==> src/rtl/branch_pkg.sv <==
// Shared types and constants for conditional-branch resolution and the
// 2-bit predictor update path.
package branch_pkg;

  localparam logic [2:0] BR_EQ  = 3'b000;
  localparam logic [2:0] BR_NE  = 3'b001;
  localparam logic [2:0] BR_LT  = 3'b100;
  localparam logic [2:0] BR_GE  = 3'b101;
  localparam logic [2:0] BR_LTU = 3'b110;
  localparam logic [2:0] BR_GEU = 3'b111;

  // Must track the predictor table index width
  localparam int BP_TABLE_WIDTH = 3;

  typedef struct packed {
    logic        valid;
    logic [31:0] pc;
    logic [12:0] imm;
    logic [2:0]  funct3;
    logic        pred;
  } ex_branch_t;

  typedef struct packed {
    logic                      attempt;
    logic                      taken;
    logic [BP_TABLE_WIDTH-1:0] slice;
  } bp_update_t;

  // 010/011 are not conditional-branch encodings
  function automatic logic is_cond_branch(input logic [2:0] f3);
    return (f3 != 3'b010) && (f3 != 3'b011);
  endfunction

endpackage

==> src/rtl/branch_compare.sv <==
// Combinational branch condition evaluator: (funct3, rs1, rs2) -> taken.
// Kept standalone so the EX ALU can reuse it.
module branch_compare
  import branch_pkg::*;
(
  input  logic [2:0]  i_funct3,
  input  logic [31:0] i_rs1,
  input  logic [31:0] i_rs2,
  output logic        o_taken
);

  logic w_eq;
  logic w_lt;
  logic w_ltu;

  assign w_eq  = (i_rs1 == i_rs2);
  assign w_lt  = ($signed(i_rs1) < $signed(i_rs2));
  assign w_ltu = (i_rs1 < i_rs2);

  always_comb begin
    o_taken = 1'b0;
    case (i_funct3)
      BR_EQ:   o_taken = w_eq;
      BR_NE:   o_taken = ~w_eq;
      BR_LT:   o_taken = w_lt;
      BR_GE:   o_taken = ~w_lt;
      BR_LTU:  o_taken = w_ltu;
      BR_GEU:  o_taken = ~w_ltu;
      default: o_taken = 1'b0;
    endcase
  end

endmodule

==> src/rtl/branch_resolve_unit.sv <==
// EX-stage branch resolution: ID->EX register, mispredict flush/redirect,
// registered predictor update and saturating branch statistics.
module branch_resolve_unit
  import branch_pkg::*;
#(
  parameter int TABLE_WIDTH = 3,
  parameter int CNT_WIDTH   = 16
) (
  input  logic                   clk,
  input  logic                   rst,
  input  logic                   ID_Valid,
  input  logic                   ID_IsBranch,
  input  logic [31:0]            ID_PC,
  input  logic [12:0]            ID_Imm,
  input  logic [2:0]             ID_Funct3,
  input  logic                   ID_PredictBranchTaken,
  input  logic                   Stall,
  input  logic [31:0]            EX_Rs1Data,
  input  logic [31:0]            EX_Rs2Data,
  output logic                   EX_Flush,
  output logic [31:0]            EX_RedirectPC,
  output logic                   Upd_AttemptBranch,
  output logic                   Upd_BranchTaken,
  output logic [TABLE_WIDTH-1:0] Upd_PC_Slice,
  output logic [CNT_WIDTH-1:0]   BranchCount,
  output logic [CNT_WIDTH-1:0]   MispredictCount
);

  ex_branch_t           r_ex;
  bp_update_t           r_upd;
  logic [CNT_WIDTH-1:0] r_branch_cnt;
  logic [CNT_WIDTH-1:0] r_mis_cnt;

  logic        w_taken;
  logic        w_resolve;
  logic        w_mispredict;
  logic [31:0] w_imm_sext;
  logic [31:0] w_target;
  logic [31:0] w_fallthru;

  function automatic logic [CNT_WIDTH-1:0] sat_inc(input logic [CNT_WIDTH-1:0] v);
    return (&v) ? v : v + CNT_WIDTH'(1);
  endfunction

  // ID -> EX: a flush kills the wrong-path ID instruction even under Stall
  always_ff @(posedge clk or negedge rst) begin
    if (!rst) begin
      r_ex <= '0;
    end else if (EX_Flush) begin
      r_ex.valid <= 1'b0;
    end else if (!Stall) begin
      r_ex.valid  <= ID_Valid & ID_IsBranch;
      r_ex.pc     <= ID_PC;
      r_ex.imm    <= ID_Imm;
      r_ex.funct3 <= ID_Funct3;
      r_ex.pred   <= ID_PredictBranchTaken;
    end
  end

  branch_compare u_cmp (
    .i_funct3 (r_ex.funct3),
    .i_rs1    (EX_Rs1Data),
    .i_rs2    (EX_Rs2Data),
    .o_taken  (w_taken)
  );

  // EX resolution; a stalled branch resolves only once Stall drops
  assign w_resolve    = r_ex.valid & ~Stall & is_cond_branch(r_ex.funct3);
  assign w_mispredict = w_resolve & (w_taken != r_ex.pred);
  assign w_imm_sext   = {{19{r_ex.imm[12]}}, r_ex.imm};
  assign w_target     = r_ex.pc + w_imm_sext;
  assign w_fallthru   = r_ex.pc + 32'd4;

  assign EX_Flush      = w_mispredict;
  assign EX_RedirectPC = w_mispredict ? (w_taken ? w_target : w_fallthru) : 32'd0;

  // Predictor update and statistics, one edge after resolution
  always_ff @(posedge clk or negedge rst) begin
    if (!rst) begin
      r_upd        <= '0;
      r_branch_cnt <= '0;
      r_mis_cnt    <= '0;
    end else begin
      r_upd.attempt <= w_resolve;
      r_upd.taken   <= w_resolve & w_taken;
      r_upd.slice   <= w_resolve ? r_ex.pc[TABLE_WIDTH+1:2] : '0;
      if (w_resolve)    r_branch_cnt <= sat_inc(r_branch_cnt);
      if (w_mispredict) r_mis_cnt    <= sat_inc(r_mis_cnt);
    end
  end

  assign Upd_AttemptBranch = r_upd.attempt;
  assign Upd_BranchTaken   = r_upd.taken;
  assign Upd_PC_Slice      = r_upd.slice;
  assign BranchCount       = r_branch_cnt;
  assign MispredictCount   = r_mis_cnt;

endmodule

==> config.mk <==
export PLATFORM = asap7
export DESIGN_NAME = branch_resolve_unit
export DESIGN_NICKNAME = d
export VERILOG_FILES = /design/src/rtl/branch_pkg.sv /design/src/rtl/branch_compare.sv /design/src/rtl/branch_resolve_unit.sv
export SDC_FILE = /design/constraint.sdc
export NUM_CORES = 1
export LEC_CHECK = 0
export ABC_AREA = 1
export BUFFER_PORTS_ARGS = -buffer_cell BUFx4_ASAP7_75t_R
export CAP_MARGIN = 20
export CORE_UTILIZATION = 53
export CORNER = BC
export CTS_CLUSTER_SIZE = 10
export DETAILED_ROUTE_END_ITERATION = 8
export PLACE_DENSITY = 0.87
export SETUP_SLACK_MARGIN = 10.0
export SLEW_MARGIN = 20
export SYNTH_ARGS = -nofsm -noshare
export SYNTH_HDL_FRONTEND = slang
export SYNTH_SLANG_ARGS = --single-unit
==> constraint.sdc <==
# times in ps, capacitances in fF
create_clock -name clk -period 460 [get_ports clk]
set_input_delay 115 -clock clk [delete_from_list [all_inputs] [get_ports clk]]
set_output_delay 115 -clock clk [all_outputs]
set_load 1 [all_outputs]
==> reports/metrics.csv, run 1 <==
stage,metric,value,unit
finish,nFillCells,1325,
drt,post_drt_wl_per_cell,1.77,um
finish,utilization,69.1,%
sta,slew_viol_final,0,
global_routing,grt_pass1_wl,4890,um
drt,route.detailed.drc,0,
finish,multiInputGateArea,98.4,um^2
sta,slew_headroom,40.2,%
finish,num_antenna_cells,0,
flow_run,maxCapViolations,0,
clocking,numCtsBuffers,9,
logic_synthesis,syn_avg_cell_area,0.117,um^2
setup_path,max_stage_delay,28,ps
drt,drtPass1Iterations,4,
sta,hold_viol_final,0,
sta,fin_crit_sh,106,%
setup_path,endpoint_kind,output port,
setup_path,crit_type,in2out,
finish,drive_above_1_share,36.8,%
clocking,ctsHoldBuffers,0,
sta,setup_slack,-25.4,ps
logic_synthesis,ys_ff_latch,87,
power_and_ir_drop,switchingPower,582,uW
drt,drtIter0Drc,134,
die,die_h,18.4,um
finish,fin_area,182,um^2
power_and_ir_drop,power_density,7440,nW/um^2
sta,max_freq,2060,MHz
logic_synthesis,synth_fa_ha_area_share,0.421,%
logic_synthesis,synth_cell_type_count,41,
placement,placed_cells,1668,
drt,drt.antenna.violating_nets,0,
logic_synthesis,yosysSeqAreaShare,23.2,%
drt,vias,10800,
global_routing,grt_max_degree,88,
clocking,cts_tree,built,
logic_synthesis,ys.flop_type,DFFASRHQNx1,
drt,vias_per_cell,6.32,
worst_hold_path,hp-class,reg2reg,
global_routing,track_usage,10.9,%
clocking,cts.sinks,87,
finish,layout_commonest_cell,NAND2x1,
setup_path,crit_fanout,7,
setup_path,critPathLaunchType,input pin,
die,boundaryPins,188,
setup_path,crit_chain,"BUFx4, XNOR2x2, NAND2x2, NOR2x2, NAND2x2, NOR2x2, INVx2, OAI21x1, AOI21x1, AOI21x1, NAND3x2, BUFx6f, BUFx12f, BUFx4f, AOI21x1, NOR2x1, BUFx4",
sta,tns,-647,ps
clocking,clk_pin_slew,22,ps
setup_path,cp.arrival,370,ps
die,die_area,337,um^2
sta,post-route-min-period,485,ps
sta,holdWs,39.7,ps
clocking,clk_latency,52,ps
finish,final_cells,1713,
setup_path,path_delay_family,buffers and inverters,
placement,io_buffers,187,
placement,pre_cts_ws,-32.3,ps
power_and_ir_drop,cellLeakagePower,117,nW
setup_path,path_buf_inv,6,
die,dieWidth,18.4,um
placement,placed_cell_area,174,um^2
clocking,ctsLongestPathBuffers,2,
logic_synthesis,synth_compound_area_share,17.5,%
sta,max_slew.worst_pin.slew,191,ps
power_and_ir_drop,p_clk_share,14.1,%
power_and_ir_drop,power.share.sequential,23.9,%
setup_path,crit_top_cell,AOI21x1,
placement,globalplace.congestion,0.569,
finish,num-nets-final,1707,
sta,skew,4.92,ps
placement,place_hpwl,2530,um
die,rows,60,
global_routing,overflow,0,
power_and_ir_drop,ir_worst_vdd,3.69,mV
logic_synthesis,syn_area,142,um^2
logic_synthesis,ys_async_sr_fraction,100,%
power_and_ir_drop,power.total,1.36,mW
finish,layout_common_cells,"NAND2x1 (268), INVx1 (182), BUFx4 (131)",
power_and_ir_drop,p_int,775,uW
sta,rsz0062_at_grt,yes,
finish,regArea,33.0,um^2
setup_path,cpMaxStageDelayCell,XNOR2x2,
drt,drt_wl_total,3040,um
global_routing,grt_pass1_vias,10600,
clocking,cts_max_level,3,
clocking,cts-root-buf,BUFx4,
run_status,violations,setup timing,
die,initial_utilization,53.7,%
logic_synthesis,synth-simple-area-share,36.0,%
logic_synthesis,synth_comb_area_leader,simple AND/OR/NAND/NOR gates,
power_and_ir_drop,power_frac_comb,62.0,%
setup_path,worstPathRequired,345,ps
logic_synthesis,synthXorXnorAreaFrac,14.7,%
power_and_ir_drop,switching_share,42.9,%
logic_synthesis,syn_inst,1213,
sta,setup_viol,33,
finish,syn_to_final_growth,28.6,%
logic_synthesis,ys.warnings.count,1,
run_status,outcome,"complete, but fails checks",
die,coreArea,264,um^2
## worst paths after layout
check | startpoint | cells after the start | slack [ps] | to
worst max-delay path | EX_Rs2Data[21] | 17 | -25 | EX_RedirectPC[31]
worst min-delay path | r_ex[49] | 1 | 40 | r_ex[49]
worst max register to register | MispredictCount[0] | 16 | 113 | MispredictCount[13]
worst min register to register | r_ex[49] | 1 | 40 | r_ex[49]
max in group asynchronous | rst | 1 | 324 | r_ex[2]
min in group asynchronous | rst | 1 | 78 | r_ex[33]
## power groups by stage
stage	Combinational, mW	Sequential [mW]	Clock (mW)
2_1_floorplan	0.620	0.324	0
3_3_place_gp	0.786	0.331	0
3_5_place_dp	0.795	0.333	0
4_1_cts	0.813	0.326	0.192
5_1_grt	0.874	0.327	0.201
6_report	0.841	0.324	0.192
## cell usage after synthesis (all sizes together), types with 2 or more instances
cell type	count	area, um^2
NAND2	292	26.5
INV	188	8.37
NOR2	132	11.8
DFFASRHQN	87	33.0
XOR2	82	13.2
OAI21	65	7.58
AOI21	61	7.12
AND2	54	4.72
AO21	53	4.64
XNOR2	47	7.67
OA21	40	4.08
AND3	35	3.08
BUF	30	3.22
NAND3	20	3.34
OR4	5	0.510
AOI211	4	0.700
MAJ	3	0.394
NOR3	2	0.321
OAI22	2	0.292
OR3	2	0.175
OR5	2	0.233
## cells by family (layout without fill, tap and decap cells)
| logic type | Yosys count | count (layout) |
|---|---|---|
| other | 1 | 87 |
| AO/OA/AOI/OAI | 227 | 227 |
| flip-flops | 87 | 87 |
| buffers and inverters | 218 | 512 |
| adder cells (fa/ha/maj) | 4 | 4 |
| XOR/XNOR | 129 | 129 |
| AND/OR/NAND/NOR | 547 | 547 |
## flip-flops by register name, indices dropped and copies added, names as in the netlist
name	flops
MispredictCount	16
Upd_PC_Slice	3
BranchCount	16
r_ex	50
Upd_AttemptBranch	1
Upd_BranchTaken	1
## metal layers
layer	share of wire [%]	wire length [um]	GRT usage, %
M7	0	0	0
M2	33	999	22.5
M3	52	1580	23.5
M6	0	0	0
M5	4.3	130	3.33
M4	11	324	3.66
## what timing repair did
action / in CTS / in global routing
resized for setup: 94 / 27
setup endpoints to repair: 33 / 33
setup buffers: 11 / 13
pin swaps: 16 / 26
cloned: 2 / 3
## area by class of cell
class,instances,area share [%]
repair inverters,2,0.112
flip-flops and latches,87,18.1
clock inverters,7,0.887
multi-input cells,907,53.9
clock buffers,9,0.503
tie cells,87,2.09
repair buffers,306,17.8
inverters,188,4.64
well taps,120,1.92
Note: power is estimated with default switching activity, not from simulation.
==> run 2, diff against run 1 <==
--- a/config.mk
+++ b/config.mk
@@ -12,7 +12,7 @@
 export CORNER = BC
 export CTS_CLUSTER_SIZE = 10
 export DETAILED_ROUTE_END_ITERATION = 8
-export PLACE_DENSITY = 0.87
+export PLACE_DENSITY = 0.77
 export SETUP_SLACK_MARGIN = 10.0
 export SLEW_MARGIN = 20
 export SYNTH_ARGS = -nofsm -noshare
==> run 2 against run 1 <==
  * Clock power about the same
  * Largest cell class unchanged
  * Sequential share of layout area down 0.19 points
  * Worst hold slack worse by 0.096 ps
  * Die area unchanged
  * The run still ends with setup timing unresolved
  * Highest routed layer unchanged
  * Power up 0.45%
  * Sequential cell count unchanged
==> reports/metrics.csv, run 2 (same netlist as run 1, synthesis figures left out) <==
stage,metric,value,unit,change
finish,fin_area,184,um^2,+1.1%
drt,route.m4.wl,206,um,-36%
power_and_ir_drop,p_int,782,uW,+0.90%
finish,drive_above_1_share,37.5,%,+0.68 points
finish,utilization,69.8,%,+0.75 points
clocking,clk_pin_slew,23,ps,about the same
worst_hold_path,hp-class,reg2reg,,
sta,setup_slack,-22.4,ps,+2.96 ps
drt,drt_wl_total,2910,um,-4.1%
die,initial_utilization,53.7,%,unchanged
drt,vias_per_cell,6.26,,-0.98%
clocking,clk_latency,52,ps,about the same
sta,max_freq,2070,MHz,+0.61%
setup_path,cp.arrival,367,ps,-3 ps
sta,max_slew.worst_pin.slew,171,ps,-20.7 ps
power_and_ir_drop,ir_worst_vdd,3.07,mV,-17%
die,die_area,337,um^2,unchanged
sta,slew_headroom,46.7,%,+6.5 points
drt,wl_m2,1020,um,+2.5%
die,die_h,18.4,um,unchanged
placement,place_hpwl,2380,um,-5.7%
sta,tns,-516,ps,+131 ps
finish,num_antenna_cells,0,,unchanged
die,rows,60,,unchanged
placement,globalplace.congestion,0.553,,-2.8%
clocking,cts_max_level,3,,unchanged
placement,placed_cells,1667,,-0.060%
clocking,ctsHoldBuffers,0,,unchanged
finish,largest_reg_flops,50,,unchanged
setup_path,crit_type,in2out,,
setup_path,worstPathRequired,345,ps,about the same
drt,dr_wl_m3,1560,um,-1.6%
worst_hold_path,hold_start,r_ex[49],,
global_routing,grt_pass1_wl,4760,um,-2.8%
global_routing,grt_pass1_vias,10500,,-1.2%
global_routing,track_usage,10.5,%,-0.36 points
finish,regMostFlops,r_ex,,
setup_path,r2r_cells,16,,unchanged
clocking,cts-root-buf,BUFx4,,
power_and_ir_drop,switchingPower,582,uW,-0.14%
drt,vias,10700,,-0.80%
sta,holdWs,39.6,ps,-0.0965 ps
worst_hold_path,worstHoldPathCells,1,,unchanged
global_routing,overflow,0,,unchanged
run_status,violations,setup timing,,
sta,hold_viol_final,0,,unchanged
drt,post_drt_wl_per_cell,1.70,um,-4.3%
finish,multiInputGateArea,99.0,um^2,+0.55%
drt,route.detailed.drc,0,,unchanged
finish,layout_commonest_cell,NAND2x1,,
finish,final_cells,1716,,+0.18%
drt,drt.antenna.violating_nets,0,,unchanged
setup_path,r2r-start,MispredictCount[0],,
placement,placed_cell_area,174,um^2,about the same
drt,routed.top_layer,M5,,
sta,skew,5.84,ps,+0.923 ps
clocking,ctsLongestPathBuffers,2,,unchanged
finish,nFillCells,1439,,+8.6%
power_and_ir_drop,switching_share,42.7,%,-0.25 points
setup_path,critPathLaunchType,input pin,,
run_status,outcome,"complete, but fails checks",,
die,coreArea,264,um^2,unchanged
drt,drtPass1Iterations,3,,-1
flow_run,maxCapViolations,0,,unchanged
drt,drtIter0Drc,149,,+11%
setup_path,max_stage_delay,25,ps,-3 ps
clocking,cts_tree,built,,
power_and_ir_drop,cellLeakagePower,120,nW,+1.9%
power_and_ir_drop,power_density,7390,nW/um^2,-0.63%
sta,fin_crit_sh,105,%,-0.64 points
sta,slew_viol_final,0,,unchanged
finish,num-nets-final,1710,,+0.18%
setup_path,crit_fanout,6,,-1
setup_path,crit_chain,"BUFx6f, XNOR2x2, NAND2x1, NOR2x1, NAND2x2, NOR2x2, INVx2, OAI21x1, AOI21x1, AOI21x1, NAND3x2, BUFx6f, BUFx12f, NAND2x2, XOR2x2, NOR2x1, BUFx4f",,
finish,regArea,33.0,um^2,unchanged
power_and_ir_drop,power_frac_comb,62.3,%,+0.3 points
setup_path,endpoint_kind,output port,,
sta,setup_viol,33,,unchanged
die,dieWidth,18.4,um,unchanged
clocking,numCtsBuffers,9,,unchanged
setup_path,r2r-end,MispredictCount[13],,
finish,syn_to_final_growth,30.0,%,
power_and_ir_drop,p_clk_share,14.0,%,about the same
global_routing,grt_max_degree,88,,unchanged
clocking,cts.sinks,87,,unchanged
die,boundaryPins,188,,unchanged
worst_hold_path,min_to,r_ex[49],,
setup_path,cpMaxStageDelayCell,XNOR2x2,,
sta,post-route-min-period,482,ps,-2.96 ps
power_and_ir_drop,power.share.sequential,23.7,%,-0.2 points
placement,io_buffers,187,,unchanged
setup_path,r2r_slack,108,ps,-5 ps
finish,layout_common_cells,"NAND2x1 (262), INVx1 (182), NOR2x1 (118)",,
sta,rsz0062_at_grt,yes,,
==> run 2: changes by cell type in the layout (fill, tap and decap cells not counted), sizes merged <==
cell	delta
INV	-1
BUF	+4
==> run 2: power groups by stage <==
stage | logic [mW] | clock network, mW | registers, mW
after detailed placement | 0.788 | 0 | 0.331
final | 0.849 | 0.191 | 0.323
after CTS | 0.834 | 0.193 | 0.325
after global routing | 0.885 | 0.203 | 0.326
after global placement | 0.782 | 0 | 0.330
after floorplan | 0.620 | 0 | 0.324
==> run 2: what timing repair did <==
| item | 4_1_cts | 5_1_grt |
|---|---|---|
| resized for setup | 137 | 29 |
| setup endpoints to repair | 33 | 33 |
| setup buffers | 13 | 14 |
| gates cloned | 6 | 0 |
| pin swaps | 73 | 35 |
==> run 2: through the flow <==
step	worst slack (ps)	power (mW)
2_1_floorplan	10.9	0.944
3_3_place_gp	-36.8	1.11
3_5_place_dp	-38.4	1.12
4_1_cts	-19.8	1.35
5_1_grt	-29.8	1.41
6_report	-22.4	1.36
==> run 2: worst max-delay path: cells and delay by family <==
family	cells	cell delay, ps
compound gates	3	34
xor+xnor	2	50
buf+inv	5	69
simple gates	7	91
==> run 2: area by class of cell <==
class | count | area share, %
well taps | 120 | 1.90
flip-flops and latches | 87 | 17.9
clock buffers | 9 | 0.498
multi-input cells | 907 | 53.7
clock inverters | 7 | 0.885
inverters | 188 | 4.59
repair buffers | 310 | 18.5
tie cells | 87 | 2.06
repair inverters | 1 | 0.0553
==> run 2: how the worst max path moves through the flow <==
stage / to / depth (start not counted) / start
3_3_place_gp: EX_RedirectPC[27] / 16 / EX_Rs2Data[30]
4_1_cts: EX_RedirectPC[16] / 16 / EX_Rs1Data[19]
2_1_floorplan: EX_RedirectPC[10] / 15 / EX_Rs1Data[11]
3_5_place_dp: EX_RedirectPC[27] / 16 / EX_Rs2Data[30]
6_report: EX_RedirectPC[0] / 17 / EX_Rs1Data[31]
5_1_grt: EX_RedirectPC[15] / 16 / EX_Rs2Data[30]
==> run 2: routing by layer <==
layer	global-route usage (%)	vias up
M7	0	-
M6	0	0
M5	3.03	0
M4	2.59	123
M3	23.4	447
M2	22.0	5775
M1	-	4391
==> run 3, diff against run 2 <==
--- a/config.mk
+++ b/config.mk
@@ -12,7 +12,9 @@
 export CORNER = BC
 export CTS_CLUSTER_SIZE = 10
 export DETAILED_ROUTE_END_ITERATION = 8
+export GPL_TIMING_DRIVEN = 0
 export PLACE_DENSITY = 0.77
+export RECOVER_POWER = 100
 export SETUP_SLACK_MARGIN = 10.0
 export SLEW_MARGIN = 20
 export SYNTH_ARGS = -nofsm -noshare
==> run 3 against run 2 <==
  * The run still ends with setup timing unresolved
  * Wire length decreased by 0.10%
  * Global-route usage barely moved
  * First-iteration DRC count shrank 28%
  * Power is 1.7% lower
  * Clock-buffer cell count unchanged
  * Via count down 3.6%
  * Critical path type unchanged
==> reports/metrics.csv, run 3 (same netlist as run 1, synthesis figures left out) <==
stage,metric,value,unit,change
run_status,outcome,"complete, but fails checks",,
run_status,violations,setup timing,,
die,rows,60,,unchanged
placement,globalplace.congestion,0.560,,+1.2%
drt,route.detailed.drc,0,,unchanged
clocking,cts_tree,built,,
global_routing,overflow,0,,unchanged
setup_path,crit_chain,"BUFx4f, XNOR2x2, NAND2x1, NOR2x1, NAND2x2, NOR2x2, INVx2, OAI21x1, AOI21x1, AOI21x1, NAND3x2, BUFx6f, BUFx6f, BUFx12f, NOR2x1, OA21x2, BUFx6f",,
global_routing,grt_pass1_wl,4710,um,-1.1%
finish,layout_commonest_cell,NAND2x1,,
power_and_ir_drop,cellLeakagePower,117,nW,-2.4%
setup_path,crit_top_cell,BUFx6f,,
sta,slew_headroom,3.83,%,-43 points
finish,regMostFlops,r_ex,,
setup_path,crit_type,in2out,,
setup_path,endpoint_kind,output port,,
sta,fin_crit_sh,105,%,about the same
drt,wl_m2,1010,um,-0.98%
drt,drt.antenna.violating_nets,0,,unchanged
setup_path,path_delay_family,buffers and inverters,,
clocking,cts.sinks,87,,unchanged
drt,drtIter0Drc,108,,-28%
clocking,cts_max_level,3,,unchanged
sta,hold_viol_final,0,,unchanged
power_and_ir_drop,ir_worst_vdd,3.59,mV,+17%
drt,dr_wl_m3,1460,um,-6.5%
finish,layout_common_cells,"NAND2x1 (260), INVx1 (181), NOR2x1 (120)",,
finish,largest_reg_flops,50,,unchanged
setup_path,cpMaxStageDelayCell,XNOR2x2,,
placement,io_buffers,187,,unchanged
drt,vias,10300,,-3.6%
clocking,numCtsBuffers,9,,unchanged
worst_hold_path,hp-class,reg2reg,,
setup_path,worstPathRequired,345,ps,about the same
sta,rsz0062_at_grt,yes,,
setup_path,path_buf_inv,6,,+1
drt,post_drt_wl_per_cell,1.75,um,+3.3%
setup_path,max_stage_delay,28,ps,+3 ps
drt,drt_wl_total,2910,um,-0.10%
power_and_ir_drop,power.total,1.34,mW,-1.7%
clocking,clk_latency,52,ps,about the same
finish,syn_to_final_growth,26.8,%,
flow_run,maxCapViolations,0,,unchanged
die,dieWidth,18.4,um,unchanged
sta,skew,4.79,ps,-1.06 ps
global_routing,grt_pass1_vias,10100,,-3.6%
placement,placed_cell_area,169,um^2,-3.0%
drt,drtPass1Iterations,4,,+1
die,coreArea,264,um^2,unchanged
power_and_ir_drop,power_density,7450,nW/um^2,+0.74%
sta,post-route-min-period,483,ps,+0.137 ps
setup_path,critPathLaunchType,input pin,,
setup_path,cp.arrival,368,ps,about the same
finish,drive_above_1_share,35.3,%,-2.2 points
die,boundaryPins,188,,unchanged
clocking,cts-root-buf,BUFx4,,
finish,fin_area,180,um^2,-2.4%
sta,max_slew.worst_pin.slew,308,ps,+137 ps
finish,num_antenna_cells,0,,unchanged
finish,num-nets-final,1654,,-3.3%
die,die_area,337,um^2,unchanged
sta,max_freq,2070,MHz,about the same
global_routing,grt_max_degree,88,,unchanged
die,die_h,18.4,um,unchanged
placement,place_hpwl,2410,um,+1.2%
die,initial_utilization,53.7,%,unchanged
clocking,ctsLongestPathBuffers,2,,unchanged
setup_path,crit_fanout,10,,+4
clocking,ctsHoldBuffers,0,,unchanged
sta,setup_slack,-22.6,ps,-0.137 ps
drt,route.m4.wl,266,um,+29%
clocking,clk_pin_slew,21,ps,-2 ps
sta,setup_viol,33,,unchanged
drt,vias_per_cell,6.23,,-0.36%
global_routing,track_usage,10.5,%,about the same
sta,slew_viol_final,0,,unchanged
==> run 3: cell types whose count changed in the layout (fill, tap and decap cells not counted), moves of 4 or more <==
cell | before | now
BUFx4 | 114 | 118
BUFx12f | 4 | 12
BUFx2 | 0 | 12
BUFx3 | 93 | 29
BUFx4f | 64 | 49
==> run 3: worst paths after layout <==
| check | slack, ps | end | cells after the start | from |
|---|---|---|---|---|
| max | -23 | EX_RedirectPC[29] | 17 | EX_Rs2Data[26] |
| min | 40 | r_ex[49] | 1 | r_ex[49] |
| max reg2reg | 137 | MispredictCount[10] | 16 | MispredictCount[0] |
| min reg2reg | 40 | r_ex[49] | 1 | r_ex[49] |
| max in group asynchronous | 279 | MispredictCount[15] | 1 | rst |
| min in group asynchronous | 112 | r_ex[27] | 1 | rst |
==> run 3: worst register-to-register path, stage delays in order, from the launching register on <==
cell         delay [ps]
DFFASRHQNx1          60
NOR2x2               15
NAND2x1              15
NOR2x1               14
NAND2x1              16
NOR2x1               15
NAND2x1              15
NOR2x1               14
NAND2x1              15
NOR2x1               14
NAND2x1              19
NOR2x2               15
AND3x2               20
NAND2x2              22
BUFx12f              22
NAND3x1              13
NAND2x1               9
==> run 3: through the flow <==
| step | hold WS (ps) | setup slack [ps] | util [%] | instances | setup TNS (ps) |
|---|---|---|---|---|---|
| after CTS | 39.6 | -23.6 | 67.5 | 1653 | -603 |
| after detailed placement | 38.8 | -47.3 | 63.9 | 1606 | -1402 |
| after global routing | 41.0 | -31.6 | 68.1 | 1660 | -939 |
| after floorplan | 37.4 | 10.9 | - | 1299 | 0 |
| final | 39.7 | -22.6 | 68.1 | 1660 | -648 |
| after global placement | 39.0 | -48.0 | 63.9 | 1606 | -1408 |
==> run 3: final cells by class <==
cell class,count,area [um^2]
plain buffers,30,4.24
repair buffers,225,25.5
tie cells,87,3.81
clock buffers,9,0.919
multi-input cells,907,98.8
fillers,1480,84.2
well taps,120,3.50
inverters,188,8.46
clock inverters,7,1.66
flip-flops and latches,87,33.0
==> run 3: per-layer routing <==
layer	up-vias	GRT usage, %	share of wire [%]
M7	-	0	0
M6	0	0	0
M5	0	4.03	5.9
M4	127	2.59	9.1
M3	483	21.9	50
M2	5460	22.9	35
M1	4278	-	-
==> run 3: repair_timing <==
| item | 4_1_cts | 5_1_grt |
|---|---|---|
| endpoints found under the setup margin | 33 | 33 |
| gates resized for setup | 147 | 24 |
| setup buffers | 28 | 6 |
| pin swaps | 79 | 26 |
| gates cloned | 3 | 1 |
| hold endpoints to repair | 0 | 0 |
==> run 3: power by group <==
group	leakage, nW	total [mW]	switching (mW)	internal (mW)
registers	9.75	0.322	0.0487	0.273
logic	106	0.831	0.402	0.430
clock network	1.40	0.186	0.123	0.0634
